==> src/rtl/vpu_pkg.sv <==
// rtl/vpu_pkg.sv - shared opcodes, immediate selects and fetch entry type
package vpu_pkg;
    localparam int INSTR_W = 32;

    localparam logic [6:0] OPC_LOAD   = 7'b0000011;
    localparam logic [6:0] OPC_VLOAD  = 7'b0000111;
    localparam logic [6:0] OPC_OPIMM  = 7'b0010011;
    localparam logic [6:0] OPC_STORE  = 7'b0100011;
    localparam logic [6:0] OPC_VSTORE = 7'b0100111;
    localparam logic [6:0] OPC_OP     = 7'b0110011;
    localparam logic [6:0] OPC_OPV    = 7'b1010111;

    localparam logic IMM_SEL_I = 1'b0;
    localparam logic IMM_SEL_S = 1'b1;

    typedef struct packed {
        logic [INSTR_W-1:0] pc;
        logic [INSTR_W-1:0] instr;
    } fetch_entry_t;
endpackage

==> src/rtl/instr_fetch_queue_if.sv <==
// rtl/instr_fetch_queue_if.sv - memory request/response, redirect and instruction output bundle
interface instr_fetch_queue_if;
    import vpu_pkg::*;

    logic [INSTR_W-1:0] Fetch_Req_Addr;
    logic               Fetch_Req_Valid;
    logic               Fetch_Req_Ready;
    logic               Fetch_Rsp_Valid;
    logic [INSTR_W-1:0] Fetch_Rsp_Data;
    logic               Flush;
    logic [INSTR_W-1:0] Flush_PC;
    logic [INSTR_W-1:0] Instruction_Code;
    logic [INSTR_W-1:0] Instr_PC;
    logic               Imm_Sel;
    logic               Illegal;
    logic               Instr_Valid;
    logic               Instr_Ready;

    modport master (
        output Fetch_Req_Addr, Fetch_Req_Valid, Instruction_Code, Instr_PC,
               Imm_Sel, Illegal, Instr_Valid,
        input  Fetch_Req_Ready, Fetch_Rsp_Valid, Fetch_Rsp_Data, Flush, Flush_PC,
               Instr_Ready
    );

    modport slave (
        input  Fetch_Req_Addr, Fetch_Req_Valid, Instruction_Code, Instr_PC,
               Imm_Sel, Illegal, Instr_Valid,
        output Fetch_Req_Ready, Fetch_Rsp_Valid, Fetch_Rsp_Data, Flush, Flush_PC,
               Instr_Ready
    );
endinterface

==> src/rtl/instr_fetch_queue_sync_fifo.sv <==
// rtl/instr_fetch_queue_sync_fifo.sv - synchronous FIFO with flush and wrap-bit pointers
module sync_fifo #(
    parameter int WIDTH = 64,
    parameter int DEPTH = 4,
    localparam int AW   = $clog2(DEPTH)
) (
    input  logic             clk,
    input  logic             rst_n,
    input  logic             push_i,
    input  logic [WIDTH-1:0] push_data_i,
    input  logic             pop_i,
    input  logic             flush_i,
    output logic [WIDTH-1:0] head_data_o,
    output logic             full_o,
    output logic             empty_o,
    output logic [AW:0]      count_o
);
    logic [WIDTH-1:0] mem_q [DEPTH];
    logic [AW:0]      wr_ptr_q, wr_ptr_d;
    logic [AW:0]      rd_ptr_q, rd_ptr_d;
    logic             do_push, do_pop;

    assign empty_o     = (wr_ptr_q == rd_ptr_q);
    assign full_o      = (wr_ptr_q[AW] != rd_ptr_q[AW]) &&
                         (wr_ptr_q[AW-1:0] == rd_ptr_q[AW-1:0]);
    assign count_o     = wr_ptr_q - rd_ptr_q;
    assign head_data_o = mem_q[rd_ptr_q[AW-1:0]];

    // Flush wins over both push and pop in the same cycle.
    assign do_push = push_i && !flush_i;
    assign do_pop  = pop_i && !empty_o && !flush_i;

    always_comb begin
        wr_ptr_d = wr_ptr_q;
        rd_ptr_d = rd_ptr_q;
        if (flush_i) begin
            wr_ptr_d = '0;
            rd_ptr_d = '0;
        end else begin
            if (do_push) wr_ptr_d = wr_ptr_q + 1'b1;
            if (do_pop)  rd_ptr_d = rd_ptr_q + 1'b1;
        end
    end

    always_ff @(posedge clk or negedge rst_n) begin
        if (!rst_n) begin
            wr_ptr_q <= '0;
            rd_ptr_q <= '0;
        end else begin
            wr_ptr_q <= wr_ptr_d;
            rd_ptr_q <= rd_ptr_d;
        end
    end

    always_ff @(posedge clk) begin
        if (do_push) mem_q[wr_ptr_q[AW-1:0]] <= push_data_i;
    end
endmodule

==> src/rtl/instr_fetch_queue.sv <==
// rtl/instr_fetch_queue.sv - sequential fetch with credit-limited issue, response FIFO and pre-decode
module instr_fetch_queue
    import vpu_pkg::*;
#(
    parameter int          DEPTH    = 4,
    parameter logic [31:0] PC_RESET = 32'h0000_0000,
    parameter int          MAX_OUT  = 4
) (
    input  logic clk,
    input  logic rst_n,
    instr_fetch_queue_if.master bus
);
    localparam int          AW        = $clog2(DEPTH);
    localparam logic [AW:0] ONE       = (AW+1)'(1);
    localparam logic [AW:0] MAX_OUT_C = (AW+1)'(MAX_OUT);
    localparam logic [AW+1:0] DEPTH_C = (AW+2)'(DEPTH);

    logic [INSTR_W-1:0] pc_q, pc_d;
    logic [AW:0]        out_q, out_d;
    logic [AW:0]        drop_q, drop_d;
    logic [AW:0]        occ, tag_count;
    logic               empty, full, tag_empty, tag_full;
    logic [INSTR_W-1:0] tag_head;
    fetch_entry_t       head, push_entry;
    logic               req_valid, req_fire, rsp_push, pop, legal;
    logic [6:0]         opc;

    // Occupancy plus in-flight requests never exceeds DEPTH, so every response has a slot.
    assign req_valid = rst_n && !bus.Flush && (out_q < MAX_OUT_C) &&
                       (({1'b0, occ} + {1'b0, out_q}) < DEPTH_C);
    assign req_fire  = req_valid && bus.Fetch_Req_Ready;
    assign rsp_push  = bus.Fetch_Rsp_Valid && (drop_q == '0);
    assign pop       = !empty && bus.Instr_Ready;

    assign bus.Fetch_Req_Valid = req_valid;
    assign bus.Fetch_Req_Addr  = pc_q;

    always_comb begin
        pc_d   = pc_q;
        drop_d = drop_q;
        out_d  = out_q + (req_fire ? ONE : '0) - (bus.Fetch_Rsp_Valid ? ONE : '0);
        if (req_fire) pc_d = pc_q + 32'd4;
        if (bus.Fetch_Rsp_Valid && (drop_q != '0)) drop_d = drop_q - ONE;
        // Everything still in flight after this cycle's response is stale.
        if (bus.Flush) begin
            pc_d   = bus.Flush_PC;
            drop_d = out_d;
        end
    end

    always_ff @(posedge clk or negedge rst_n) begin
        if (!rst_n) begin
            pc_q   <= PC_RESET;
            out_q  <= '0;
            drop_q <= '0;
        end else begin
            pc_q   <= pc_d;
            out_q  <= out_d;
            drop_q <= drop_d;
        end
    end

    // Issue-time PCs; stale responses still retire their tag so the two FIFOs stay aligned.
    sync_fifo #(.WIDTH(INSTR_W), .DEPTH(DEPTH)) u_tag_fifo (
        .clk         (clk),
        .rst_n       (rst_n),
        .push_i      (req_fire),
        .push_data_i (pc_q),
        .pop_i       (bus.Fetch_Rsp_Valid),
        .flush_i     (1'b0),
        .head_data_o (tag_head),
        .full_o      (tag_full),
        .empty_o     (tag_empty),
        .count_o     (tag_count)
    );

    assign push_entry = '{pc: tag_head, instr: bus.Fetch_Rsp_Data};

    sync_fifo #(.WIDTH($bits(fetch_entry_t)), .DEPTH(DEPTH)) u_data_fifo (
        .clk         (clk),
        .rst_n       (rst_n),
        .push_i      (rsp_push),
        .push_data_i (push_entry),
        .pop_i       (pop),
        .flush_i     (bus.Flush),
        .head_data_o (head),
        .full_o      (full),
        .empty_o     (empty),
        .count_o     (occ)
    );

    assign bus.Instr_Valid      = !empty;
    assign bus.Instruction_Code = empty ? '0 : head.instr;
    assign bus.Instr_PC         = empty ? '0 : head.pc;

    always_comb begin
        opc   = bus.Instruction_Code[6:0];
        legal = 1'b0;
        case (opc)
            OPC_LOAD, OPC_VLOAD, OPC_OPIMM, OPC_STORE,
            OPC_VSTORE, OPC_OP, OPC_OPV: legal = 1'b1;
            default:                     legal = 1'b0;
        endcase
    end

    assign bus.Imm_Sel = !empty && ((opc == OPC_STORE) || (opc == OPC_VSTORE)) ? IMM_SEL_S : IMM_SEL_I;
    assign bus.Illegal = !empty && !legal;

    a_no_push_full:  assert property (@(posedge clk) disable iff (!rst_n) !(rsp_push && full));
    a_no_issue_full: assert property (@(posedge clk) disable iff (!rst_n) !(req_fire && tag_full));
    a_rsp_has_tag:   assert property (@(posedge clk) disable iff (!rst_n) !(bus.Fetch_Rsp_Valid && tag_empty));
    a_tag_tracks:    assert property (@(posedge clk) disable iff (!rst_n) tag_count == out_q);
endmodule

==> src/flat_wrapper.sv <==
// flat-port wrapper written by rule: the top's interface ports become plain ports
module instr_fetch_queue_flat import vpu_pkg::*;
#(
    parameter int          DEPTH    = 4,
    parameter logic [31:0] PC_RESET = 32'h0000_0000,
    parameter int          MAX_OUT  = 4
)
  (clk, rst_n, bus_Fetch_Req_Addr, bus_Fetch_Req_Valid, bus_Instruction_Code, bus_Instr_PC, bus_Imm_Sel, bus_Illegal, bus_Instr_Valid, bus_Fetch_Req_Ready, bus_Fetch_Rsp_Valid, bus_Fetch_Rsp_Data, bus_Flush, bus_Flush_PC, bus_Instr_Ready);
  instr_fetch_queue_if bus_i ();
  input  logic clk;
  input  logic rst_n;
  output wire logic [$bits(bus_i.Fetch_Req_Addr)-1:0] bus_Fetch_Req_Addr;
  output wire logic [$bits(bus_i.Fetch_Req_Valid)-1:0] bus_Fetch_Req_Valid;
  output wire logic [$bits(bus_i.Instruction_Code)-1:0] bus_Instruction_Code;
  output wire logic [$bits(bus_i.Instr_PC)-1:0] bus_Instr_PC;
  output wire logic [$bits(bus_i.Imm_Sel)-1:0] bus_Imm_Sel;
  output wire logic [$bits(bus_i.Illegal)-1:0] bus_Illegal;
  output wire logic [$bits(bus_i.Instr_Valid)-1:0] bus_Instr_Valid;
  input wire logic [$bits(bus_i.Fetch_Req_Ready)-1:0] bus_Fetch_Req_Ready;
  input wire logic [$bits(bus_i.Fetch_Rsp_Valid)-1:0] bus_Fetch_Rsp_Valid;
  input wire logic [$bits(bus_i.Fetch_Rsp_Data)-1:0] bus_Fetch_Rsp_Data;
  input wire logic [$bits(bus_i.Flush)-1:0] bus_Flush;
  input wire logic [$bits(bus_i.Flush_PC)-1:0] bus_Flush_PC;
  input wire logic [$bits(bus_i.Instr_Ready)-1:0] bus_Instr_Ready;
  assign bus_Fetch_Req_Addr = bus_i.Fetch_Req_Addr;
  assign bus_Fetch_Req_Valid = bus_i.Fetch_Req_Valid;
  assign bus_Instruction_Code = bus_i.Instruction_Code;
  assign bus_Instr_PC = bus_i.Instr_PC;
  assign bus_Imm_Sel = bus_i.Imm_Sel;
  assign bus_Illegal = bus_i.Illegal;
  assign bus_Instr_Valid = bus_i.Instr_Valid;
  assign bus_i.Fetch_Req_Ready = bus_Fetch_Req_Ready;
  assign bus_i.Fetch_Rsp_Valid = bus_Fetch_Rsp_Valid;
  assign bus_i.Fetch_Rsp_Data = bus_Fetch_Rsp_Data;
  assign bus_i.Flush = bus_Flush;
  assign bus_i.Flush_PC = bus_Flush_PC;
  assign bus_i.Instr_Ready = bus_Instr_Ready;
  instr_fetch_queue #(.DEPTH(DEPTH), .PC_RESET(PC_RESET), .MAX_OUT(MAX_OUT)) u_core (.clk(clk), .rst_n(rst_n), .bus(bus_i));
endmodule
==> config.mk <==
export PLATFORM = ihp-sg13g2
export DESIGN_NAME = instr_fetch_queue_flat
export DESIGN_NICKNAME = d
export VERILOG_FILES = /design/src/rtl/vpu_pkg.sv /design/src/rtl/instr_fetch_queue_if.sv /design/src/rtl/instr_fetch_queue_sync_fifo.sv /design/src/rtl/instr_fetch_queue.sv /design/src/flat_wrapper.sv
export SDC_FILE = /design/constraint.sdc
export NUM_CORES = 1
export LEC_CHECK = 0
export BUFFER_PORTS_ARGS = -buffer_cell sg13g2_buf_4
export CAP_MARGIN = 25
export CORE_ASPECT_RATIO = 1.1
export CORE_UTILIZATION = 36
export CTS_CLUSTER_DIAMETER = 60
export DETAILED_ROUTE_END_ITERATION = 6
export SLEW_MARGIN = 0
export SYNTH_ARGS = -nofsm -noshare
export SYNTH_HDL_FRONTEND = slang
export SYNTH_HIERARCHICAL = 1
export SYNTH_SLANG_ARGS = --single-unit
==> constraint.sdc <==
create_clock -name clk -period 2.6 [get_ports clk]
set_input_delay 0 -clock clk [delete_from_list [all_inputs] [get_ports clk]]
set_output_delay 0 -clock clk [all_outputs]
set_load 0.02 [all_outputs]
# Yosys cells after proc, flatten, opt, wreduce, memory -nomap -nowiden
# Memories as Yosys holds them, arrays and structs flattened.
# Index checks and enable logic that the tools add are counted.
# Widths: inputs -> output; s select.
# op_classes
add_sub_neg	10
order_cmp	2
n_eq_ne	9
muxes	18
n_reduce_logical	25
# op_table
cell	n
$mux 32	4
$add 32x3->32 const B	1
$eq 7x6->1 const B	3
$mux 3	6
$logic_and 1x1->1	13
$add 3x1->3 const B	4
$mux 1	8
$reduce_bool 2->1	4
$eq 7x2->1 const B	1
$eq 7x3->1 const B	1
$eq 7x5->1 const B	1
$eq 7x7->1 const B	1
$reduce_or 7->1	1
$eq 3x3->1	2
$sub 3x3->3	2
$add 3x3->4	1
$logic_not 1->1	4
$lt 4x3->1 const B	1
$add 3x3->3	1
$logic_not 3->1	1
$lt 3x3->1 const B	1
$reduce_bool 3->1	1
$sub 3x1->3 const B	1
$logic_or 1x1->1	1
# totals
ff_bits	50
ram_bits	384
word_cells	73
n_memories	2
# mem_list
name	depth	width	rd	rd_clocked_by_memory_dff	wr	line	source
u_core.u_data_fifo.mem_q	4	64	1	0	1	instr_fetch_queue_sync_fifo.sv:18	logic [WIDTH-1:0] mem_q [DEPTH];
u_core.u_tag_fifo.mem_q	4	32	1	0	1	instr_fetch_queue_sync_fifo.sv:18	

# Depth between registers and ports, before layout
# Gate-level depths: netlist of run 1.
# logic_depth
word_depth	9
depth_mapped	15
mapped_depth_nobuf	11

# By module
# The synthesis of run 1 kept the hierarchy.
# by_module_without_submodules
module	n_inst	cells_each	area_per_inst_um2	seq_area_each_um2
sync_fifo (u_core.u_data_fifo)	1	669	21805.5	12835.1
sync_fifo (u_core.u_tag_fifo)	1	357	10982.6	6564.5
instr_fetch_queue	1	363	4931.2	1861.6

# Worst setup path after synthesis of run 1
# OpenSTA, ideal clock, no wires.
# synth_path
path_kind	reg2reg
start	reg u_core.u_data_fifo.wr_ptr_q[0]
end	mem u_core/u_tag_fifo/mem_q[0][13] in the netlist's numbering
t_arrival_ps	1921
setup_slack_ps	556
path_stages_with_launch	16
period_less_slack_ps	2044
path_cell_list	dfrbpq_1 > buf_8 > nand2b_1 > nand2_1 > a21oi_1 > xnor2_1 > nor2_1 > and3_1 > buf_2 > nand2_2 > inv_1 > buf_2 > nand2b_2 > nor3_2 > buf_8 > mux2_1
# synth_between
elab_chain_len	7
# synth_lines
item	line	source
start: declaration	instr_fetch_queue_sync_fifo.sv:19	logic [AW:0] wr_ptr_q, wr_ptr_d;
start signal: assignment	instr_fetch_queue_sync_fifo.sv:50	wr_ptr_q <= wr_ptr_d;
$sub 3x3->3	instr_fetch_queue_sync_fifo.sv:26	assign count_o = wr_ptr_q - rd_ptr_q;
net u_core.occ[2]	instr_fetch_queue.sv:21	logic [AW:0] occ, tag_count;
$add 3x3->4	instr_fetch_queue.sv:30	(({1'b0, occ} + {1'b0, out_q}) < DEPTH_C);
$lt 4x3->1	instr_fetch_queue.sv:30	
$logic_and 1x1->1	instr_fetch_queue.sv:29	assign req_valid = rst_n && !bus.Flush && (out_q < MAX_OUT_C) &&
$logic_and 1x1->1	instr_fetch_queue.sv:31	assign req_fire = req_valid && bus.Fetch_Req_Ready;
net u_core.req_fire	instr_fetch_queue.sv:25	logic req_valid, req_fire, rsp_push, pop, legal;
$mux 1	instr_fetch_queue_sync_fifo.sv:56	if (do_push) mem_q[wr_ptr_q[AW-1:0]] <= push_data_i;
$mux 1 (implied by the code)	instr_fetch_queue_sync_fifo.sv:56	
end: declaration	instr_fetch_queue_sync_fifo.sv:18	
# The timed path passes the listed nets, and every way through them passes these cells.

# Worst setup path after layout of run 1
# layout_path
start	reg u_core.u_data_fifo.wr_ptr_q[0]
end	mem u_core/u_tag_fifo/mem_q[0][7] in the netlist's numbering
# layout_between
elab_chain_len	7
# layout_lines
item	line
$sub 3x3->3	instr_fetch_queue_sync_fifo.sv:26
net u_core.occ[2]	instr_fetch_queue.sv:21
$add 3x3->4	instr_fetch_queue.sv:30
$lt 4x3->1	instr_fetch_queue.sv:30
$logic_and 1x1->1	instr_fetch_queue.sv:29
$logic_and 1x1->1	instr_fetch_queue.sv:31
$mux 1	instr_fetch_queue_sync_fifo.sv:56
$mux 1 (implied by the code)	instr_fetch_queue_sync_fifo.sv:56
# The timed path passes the listed nets, and every way through them passes these cells.

==> impl_metrics.json, run 1 <==
{
  "status": "finished with violations",
  "violations": "fanout limit",
  "min_period_ns": 2.264,
  "yosysWarnings": 6,
  "p_switching_w": 0.003900,
  "fin_setup_tns_ns": 0,
  "p_seq_share_pct": 52.5,
  "clock_sinks": 434,
  "clock-root-buffer": "buf_16",
  "gp_routability_congestion": 0.5297,
  "cp-end-kind": "flop",
  "endpoint": "u_core/u_tag_fifo/mem_q[0][7]",
  "area_growth_pct": 25.45,
  "fin_worst_skew_ns": 0.01344,
  "clk_latency_ns": 0.32,
  "maxCapViolations": 0,
  "r2r_end": "u_core/u_tag_fifo/mem_q[0][7]",
  "track_usage_pct": 7.008,
  "cts_tree": "built",
  "place_inst": 1994,
  "die_area_um2": 128400,
  "num_io_pins": 170,
  "r2r_setup_slack_ns": 0.34,
  "p_int_w": 0.01745,
  "first_iter_violations": 503,
  "num_antenna_cells": 0,
  "fin_hold_ws_ns": 0.1114,
  "crit_family": "simple AND/OR/NAND/NOR gates",
  "clock_path_buffers": 3,
  "fmax_mhz": 441.7,
  "final_core_util_pct": 45.60,
  "antenna_found_initial": 1,
  "rsz0062_at_grt": "false",
  "final_cells": 2162,
  "cp.depth": 13,
  "seqCellArea_um2": 21260,
  "slowest_stage": "dfrbpq_1",
  "drt-total-wl_um": 68370,
  "tightest_slew_ns": 0.4773,
  "syn-instance-count": 1379,
  "syn_area_um2": 37630,
  "crit_required_ns": 2.80,
  "grt_max_degree": 17,
  "vias": 12380,
  "cp_cell_sequence": "nand2b_1 -> nand2_1 -> a21oi_1 -> xnor2_1 -> nor2_1 -> and3_1 -> nand2_2 -> inv_1 -> nand2b_2 -> nor3_2 -> buf_4 -> buf_2 -> mux2_2",
  "drive_gt1_share_pct": 14.80,
  "sw_frac_of_total_pct": 18.27,
  "clk_pin_slew_ns": 0.02,
  "drtAntennaViolNets": 0,
  "drt-pass1-iter-count": 5,
  "power_per_cell_area_nw_per_um2": 452.3,
  "crit_path_start": "u_core/u_data_fifo/wr_ptr_q[0]",
  "wl_per_cell_um": 31.62,
  "max_stage_delay_ns": 0.27,
  "viasPerCell": 5.727,
  "grt_pass1_vias": 13970,
  "slew_violations": 0,
  "hpwlAfterDp_um": 51470,
  "arrival_ns": 2.46,
  "cp_max_fo": 8,
  "final_hold_viol_count": 0,
  "core_area_um2": 103500,
  "hp-class": "in -> async",
  "post-cts-setup-buffers": 0,
  "finalCritPeriodShare_pct": 87.08,
  "p_comb_share_pct": 14.3,
  "ff2ff_path_depth": 13,
  "nFillCells": 5674,
  "grt_overflow_total": 0,
  "synth_area_per_cell_um2": 27.28,
  "final_cell_area_um2": 47200,
  "num_rows": 89,
  "power.leakage_nw": 3893,
  "maxSlewHeadroom_pct": 80.96,
  "setup_viol": 0,
  "tap_cells": 0,
  "initial_core_util_pct": 36.35,
  "die_y_um": 374.1,
  "numPortBuffers": 169,
  "die_x_um": 343.2,
  "htree_levels": 4,
  "num-nets-final": 2211,
  "drc": 0,
  "ir_drop_mv": 7.149,
  "critical_path.n_buffers_inverters": 3,
  "placed_area_um2": 42060,
  "grt_pass1_wl_um": 104800,
  "r2r_start": "u_core/u_data_fifo/wr_ptr_q[0]",
  "multiInputGateArea_um2": 14170,
  "cts_inserted_buffers": 78,
  "cp-start-kind": "flop",
  "drv_fanout": 1,
  "path_class": "reg -> reg",
  "power.share.clock_pct": 33.2
}
==> worst min-delay path by stage <==
stage,startpoint,end,slack [ns],depth (start not counted)
finish,rst_n,u_core/bus.Fetch_Req_Addr[21],0.11,2
global route,rst_n,u_core/bus.Fetch_Req_Addr[21],0.07,2
CTS,bus_Instr_Ready,u_core/u_data_fifo/rd_ptr_q[0],0.01,5
detailed placement,bus_Flush_PC[11],u_core/bus.Fetch_Req_Addr[11],0.17,3
global placement,bus_Flush_PC[11],u_core/bus.Fetch_Req_Addr[11],0.17,3
floorplan,rst_n,u_core/bus.Fetch_Req_Addr[0],0.1,0
==> placed cells by master, fill, tap and decap left out, types with 9 or more instances in the layout <==
master         instances
dfrbpq_1             434
mux2_1               387
tiehi                384
buf_4                173
buf_1                126
mux4_1                96
buf_16                85
nor2b_1               71
dlygate4sd3_1         67
nand2_1               46
o21ai_1               36
inv_1                 33
nand3_1               24
buf_2                 21
nor2_1                19
a21oi_1               19
xnor2_1               18
nor4_1                14
xor2_1                11
nand4_1               10
nor3_1                10
nor3_2                10
or3_1                  9
a22oi_1                9
==> through the flow <==
step           power, W  setup slack (ns)
4_1_cts         0.02148            0.1446
3_5_place_dp    0.01430            0.2984
5_1_grt         0.02208           0.09523
2_1_floorplan   0.01331            0.5567
6_report        0.02135            0.3360
3_3_place_gp    0.01422            0.3651
==> power by group through the flow <==
stage	sequential (W)	combinational (W)	clock, W
after CTS	0.0112	0.00310	0.00717
after detailed placement	0.0113	0.00301	0
after global placement	0.0112	0.00297	0
after global routing	0.0113	0.00333	0.00745
after floorplan	0.0111	0.00218	0
final	0.0112	0.00305	0.00710
==> timing repair <==
action / in CTS / in global routing
gates resized for setup: 0 / 1
endpoints found under the hold margin: 165 / 2
hold buffers: 65 / 2
setup endpoints to repair: 0 / 1
==> state kept, by name, summed over array words and instances, names as in the netlist <==
name                         flops
u_core/u_tag_fifo/rd_ptr_q       3
u_core/u_tag_fifo/mem_q        128
u_core/out_q                     3
u_core/drop_q                    3
u_core/u_tag_fifo/wr_ptr_q       3
u_core/bus.Fetch_Req_Addr       32
u_core/u_data_fifo/mem_q       256
u_core/u_data_fifo/rd_ptr_q      3
u_core/u_data_fifo/wr_ptr_q      3
==> worst register-to-register path: stages (launching register included) <==
cell      delay [ns]
dfrbpq_1        0.27
nand2b_1        0.14
nand2_1         0.07
a21oi_1         0.11
xnor2_1         0.13
nor2_1          0.14
and3_1          0.22
nand2_2         0.07
inv_1           0.11
nand2b_2        0.12
nor3_2          0.20
buf_4           0.20
buf_2           0.16
mux2_2          0.20
==> cell type report <==
cell class                      count  share of cell area [%]
Sequential cell                   434                   45.04
Multi-Input combinational cell    825                   30.02
Timing Repair Buffer              390                   10.13
Clock buffer                       90                   8.419
Tie cell                          385                   5.920
Inverter                           27                  0.3114
Clock inverter                     11                  0.1538
==> routing by layer <==
metal | vias to the layer above | share of wire [%] | wire (um) | global-route usage [%]
Metal1 | 6649 | - | - | -
Metal2 | 5653 | 51 | 34760 | 16.10
Metal3 | 77 | 48 | 33110 | 12.20
Metal4 | 2 | 0.70 | 479 | 0.03632
Metal5 | - | 0.020 | 14 | 0
Power figures use the tool's default switching activity.
==> inputs of run 2 (changes only) <==
--- a/config.mk
+++ b/config.mk
@@ -8,6 +8,7 @@
 export BUFFER_PORTS_ARGS = -buffer_cell sg13g2_buf_4
 export CAP_MARGIN = 25
 export CORE_ASPECT_RATIO = 1.1
+export CORE_MARGIN = 17
 export CORE_UTILIZATION = 36
 export CTS_CLUSTER_DIAMETER = 60
 export DETAILED_ROUTE_END_ITERATION = 6
==> impl_metrics.json, run 2 (same netlist as run 1, synthesis figures left out) <==
{
  "largest_reg_flops": 256,
  "cts_inserted_buffers": 79,
  "fin_worst_skew_ns": 0.01013,
  "ir_drop_mv": 6.404,
  "tap_cells": 0,
  "cp_max_fo": 8,
  "vias": 12420,
  "setup_viol": 0,
  "num_rows": 89,
  "drive_gt1_share_pct": 14.72,
  "grt_overflow_total": 0,
  "finalCritPeriodShare_pct": 89.26,
  "violations": "fanout limit",
  "status": "finished with violations",
  "cp-start-kind": "flop",
  "critical_path.n_buffers_inverters": 2,
  "crit_family": "simple AND/OR/NAND/NOR gates",
  "post-cts-setup-buffers": 0,
  "drt-pass1-iter-count": 4,
  "fin_hold_ws_ns": 0.05648,
  "fmax_mhz": 430.9,
  "initial_core_util_pct": 36.35,
  "clock_path_buffers": 3,
  "holdPathStages": 5,
  "htree_levels": 4,
  "cts_tree": "built",
  "tightest_slew_ns": 0.5028,
  "hpwlAfterDp_um": 50110,
  "final_common_cell": "dfrbpq_1",
  "ff2ff_path_depth": 12,
  "cp-end-kind": "flop",
  "final_hold_viol_count": 0,
  "num_antenna_cells": 0,
  "die_area_um2": 127700,
  "gp_routability_congestion": 0.5287,
  "drv_fanout": 1,
  "max_stage_delay_ns": 0.35,
  "hp-class": "in -> reg",
  "drtAntennaViolNets": 0,
  "wl_per_cell_um": 31.45,
  "clk_pin_slew_ns": 0.02,
  "rsz0062_at_grt": "false",
  "grt_pass1_vias": 14000,
  "core_area_um2": 103500,
  "antenna_found_initial": 0,
  "num_io_pins": 170,
  "cp_cell_sequence": "nand2b_1 -> nand2_1 -> a21oi_1 -> xnor2_1 -> nor2_1 -> and3_1 -> nand2_2 -> inv_1 -> nand2b_2 -> nor3_2 -> buf_1 -> mux2_1",
  "clk_latency_ns": 0.33,
  "clock-root-buffer": "buf_16",
  "final_cells": 2161,
  "fin_setup_tns_ns": 0,
  "first_iter_violations": 480,
  "grt_pass1_wl_um": 104300,
  "clock_sinks": 434,
  "slowest_stage": "nor3_2",
  "drt-total-wl_um": 67970,
  "place_inst": 1988,
  "drc": 0,
  "grt_max_degree": 17,
  "slew_violations": 0,
  "crit_required_ns": 2.80,
  "track_usage_pct": 7.054,
  "min_period_ns": 2.321,
  "arrival_ns": 2.52,
  "cp.depth": 12,
  "maxCapViolations": 0,
  "num-nets-final": 2207,
  "die_y_um": 373.1,
  "power.total_w": 0.02135,
  "die_x_um": 342.2,
  "area_growth_pct": 25.31,
  "layout_common_cells": "434 x dfrbpq_1, 387 x mux2_1, 384 x tiehi",
  "numPortBuffers": 169,
  "power_per_cell_area_nw_per_um2": 452.8,
  "path_class": "reg -> reg",
  "power.leakage_nw": 3881,
  "maxSlewHeadroom_pct": 79.95,
  "viasPerCell": 5.748
}
[run 2: cell count changes in the layout (fill, tap and decap cells not counted), sizes merged]
cell,change
buf,-6
dlygate4sd3,+1
inv,+4
[run 2: stage by stage]
step	setup WS, ns	area, um2	util (%)
3_5_place_dp	0.2615	41980	40.56
4_1_cts	0.04569	47150	45.55
3_3_place_gp	0.2758	41980	40.56
2_1_floorplan	0.5567	40400	-
5_1_grt	0.06458	47150	45.55
6_report	0.2793	47150	45.55
[run 2: what timing repair did]
action	CTS	global route
setup endpoints to repair	0	8
gates resized for setup	0	1
endpoints found under the hold margin	171	0
hold buffers	68	0
[run 2: power breakdown]
part | switching, W | internal (W) | total, W
Combinational | 0.00123 | 0.00182 | 0.00305
Sequential | 0.000463 | 0.0107 | 0.0112
Clock | 0.00222 | 0.00488 | 0.00711
Total | 0.00391 | 0.0174 | 0.0214
[run 2: routing by layer]
metal / global-route usage, % / wire, um
Metal5: 0 / 0
Metal4: 0 / 492
Metal2: 16.17 / 34660
Metal3: 12.37 / 32820
[run 2: final cells by class]
| class | count | area (um2) |
|---|---|---|
| clock buffer | 90 | 3952 |
| clock inverter | 15 | 103.4 |
| fill | 5726 | 56360 |
| inverter | 27 | 147.0 |
| multi-input combinational | 825 | 14170 |
| sequential | 434 | 21260 |
| tie | 385 | 2794 |
| timing repair buffer | 385 | 4721 |
[run 2: worst min-delay path, cell delays in order]
cell and delay [ns]:
buf_4 0.06, nor2b_1 0.09, inv_1 0.05, or3_1 0.08
a21oi_1 0.05
[run 2: worst paths after layout]
kind | from | to | slack, ns
max | u_core/u_data_fifo/wr_ptr_q[0] | u_core/u_tag_fifo/mem_q[0][13] | 0.28
max in group asynchronous | rst_n | u_core/u_data_fifo/wr_ptr_q[2] | 1.54
min | bus_Instr_Ready | u_core/u_data_fifo/rd_ptr_q[0] | 0.06
min reg2reg | u_core/out_q[2] | u_core/out_q[2] | 0.30
max reg2reg | u_core/u_data_fifo/wr_ptr_q[0] | u_core/u_tag_fifo/mem_q[0][13] | 0.28
min in group asynchronous | rst_n | u_core/bus.Fetch_Req_Addr[6] | 0.26
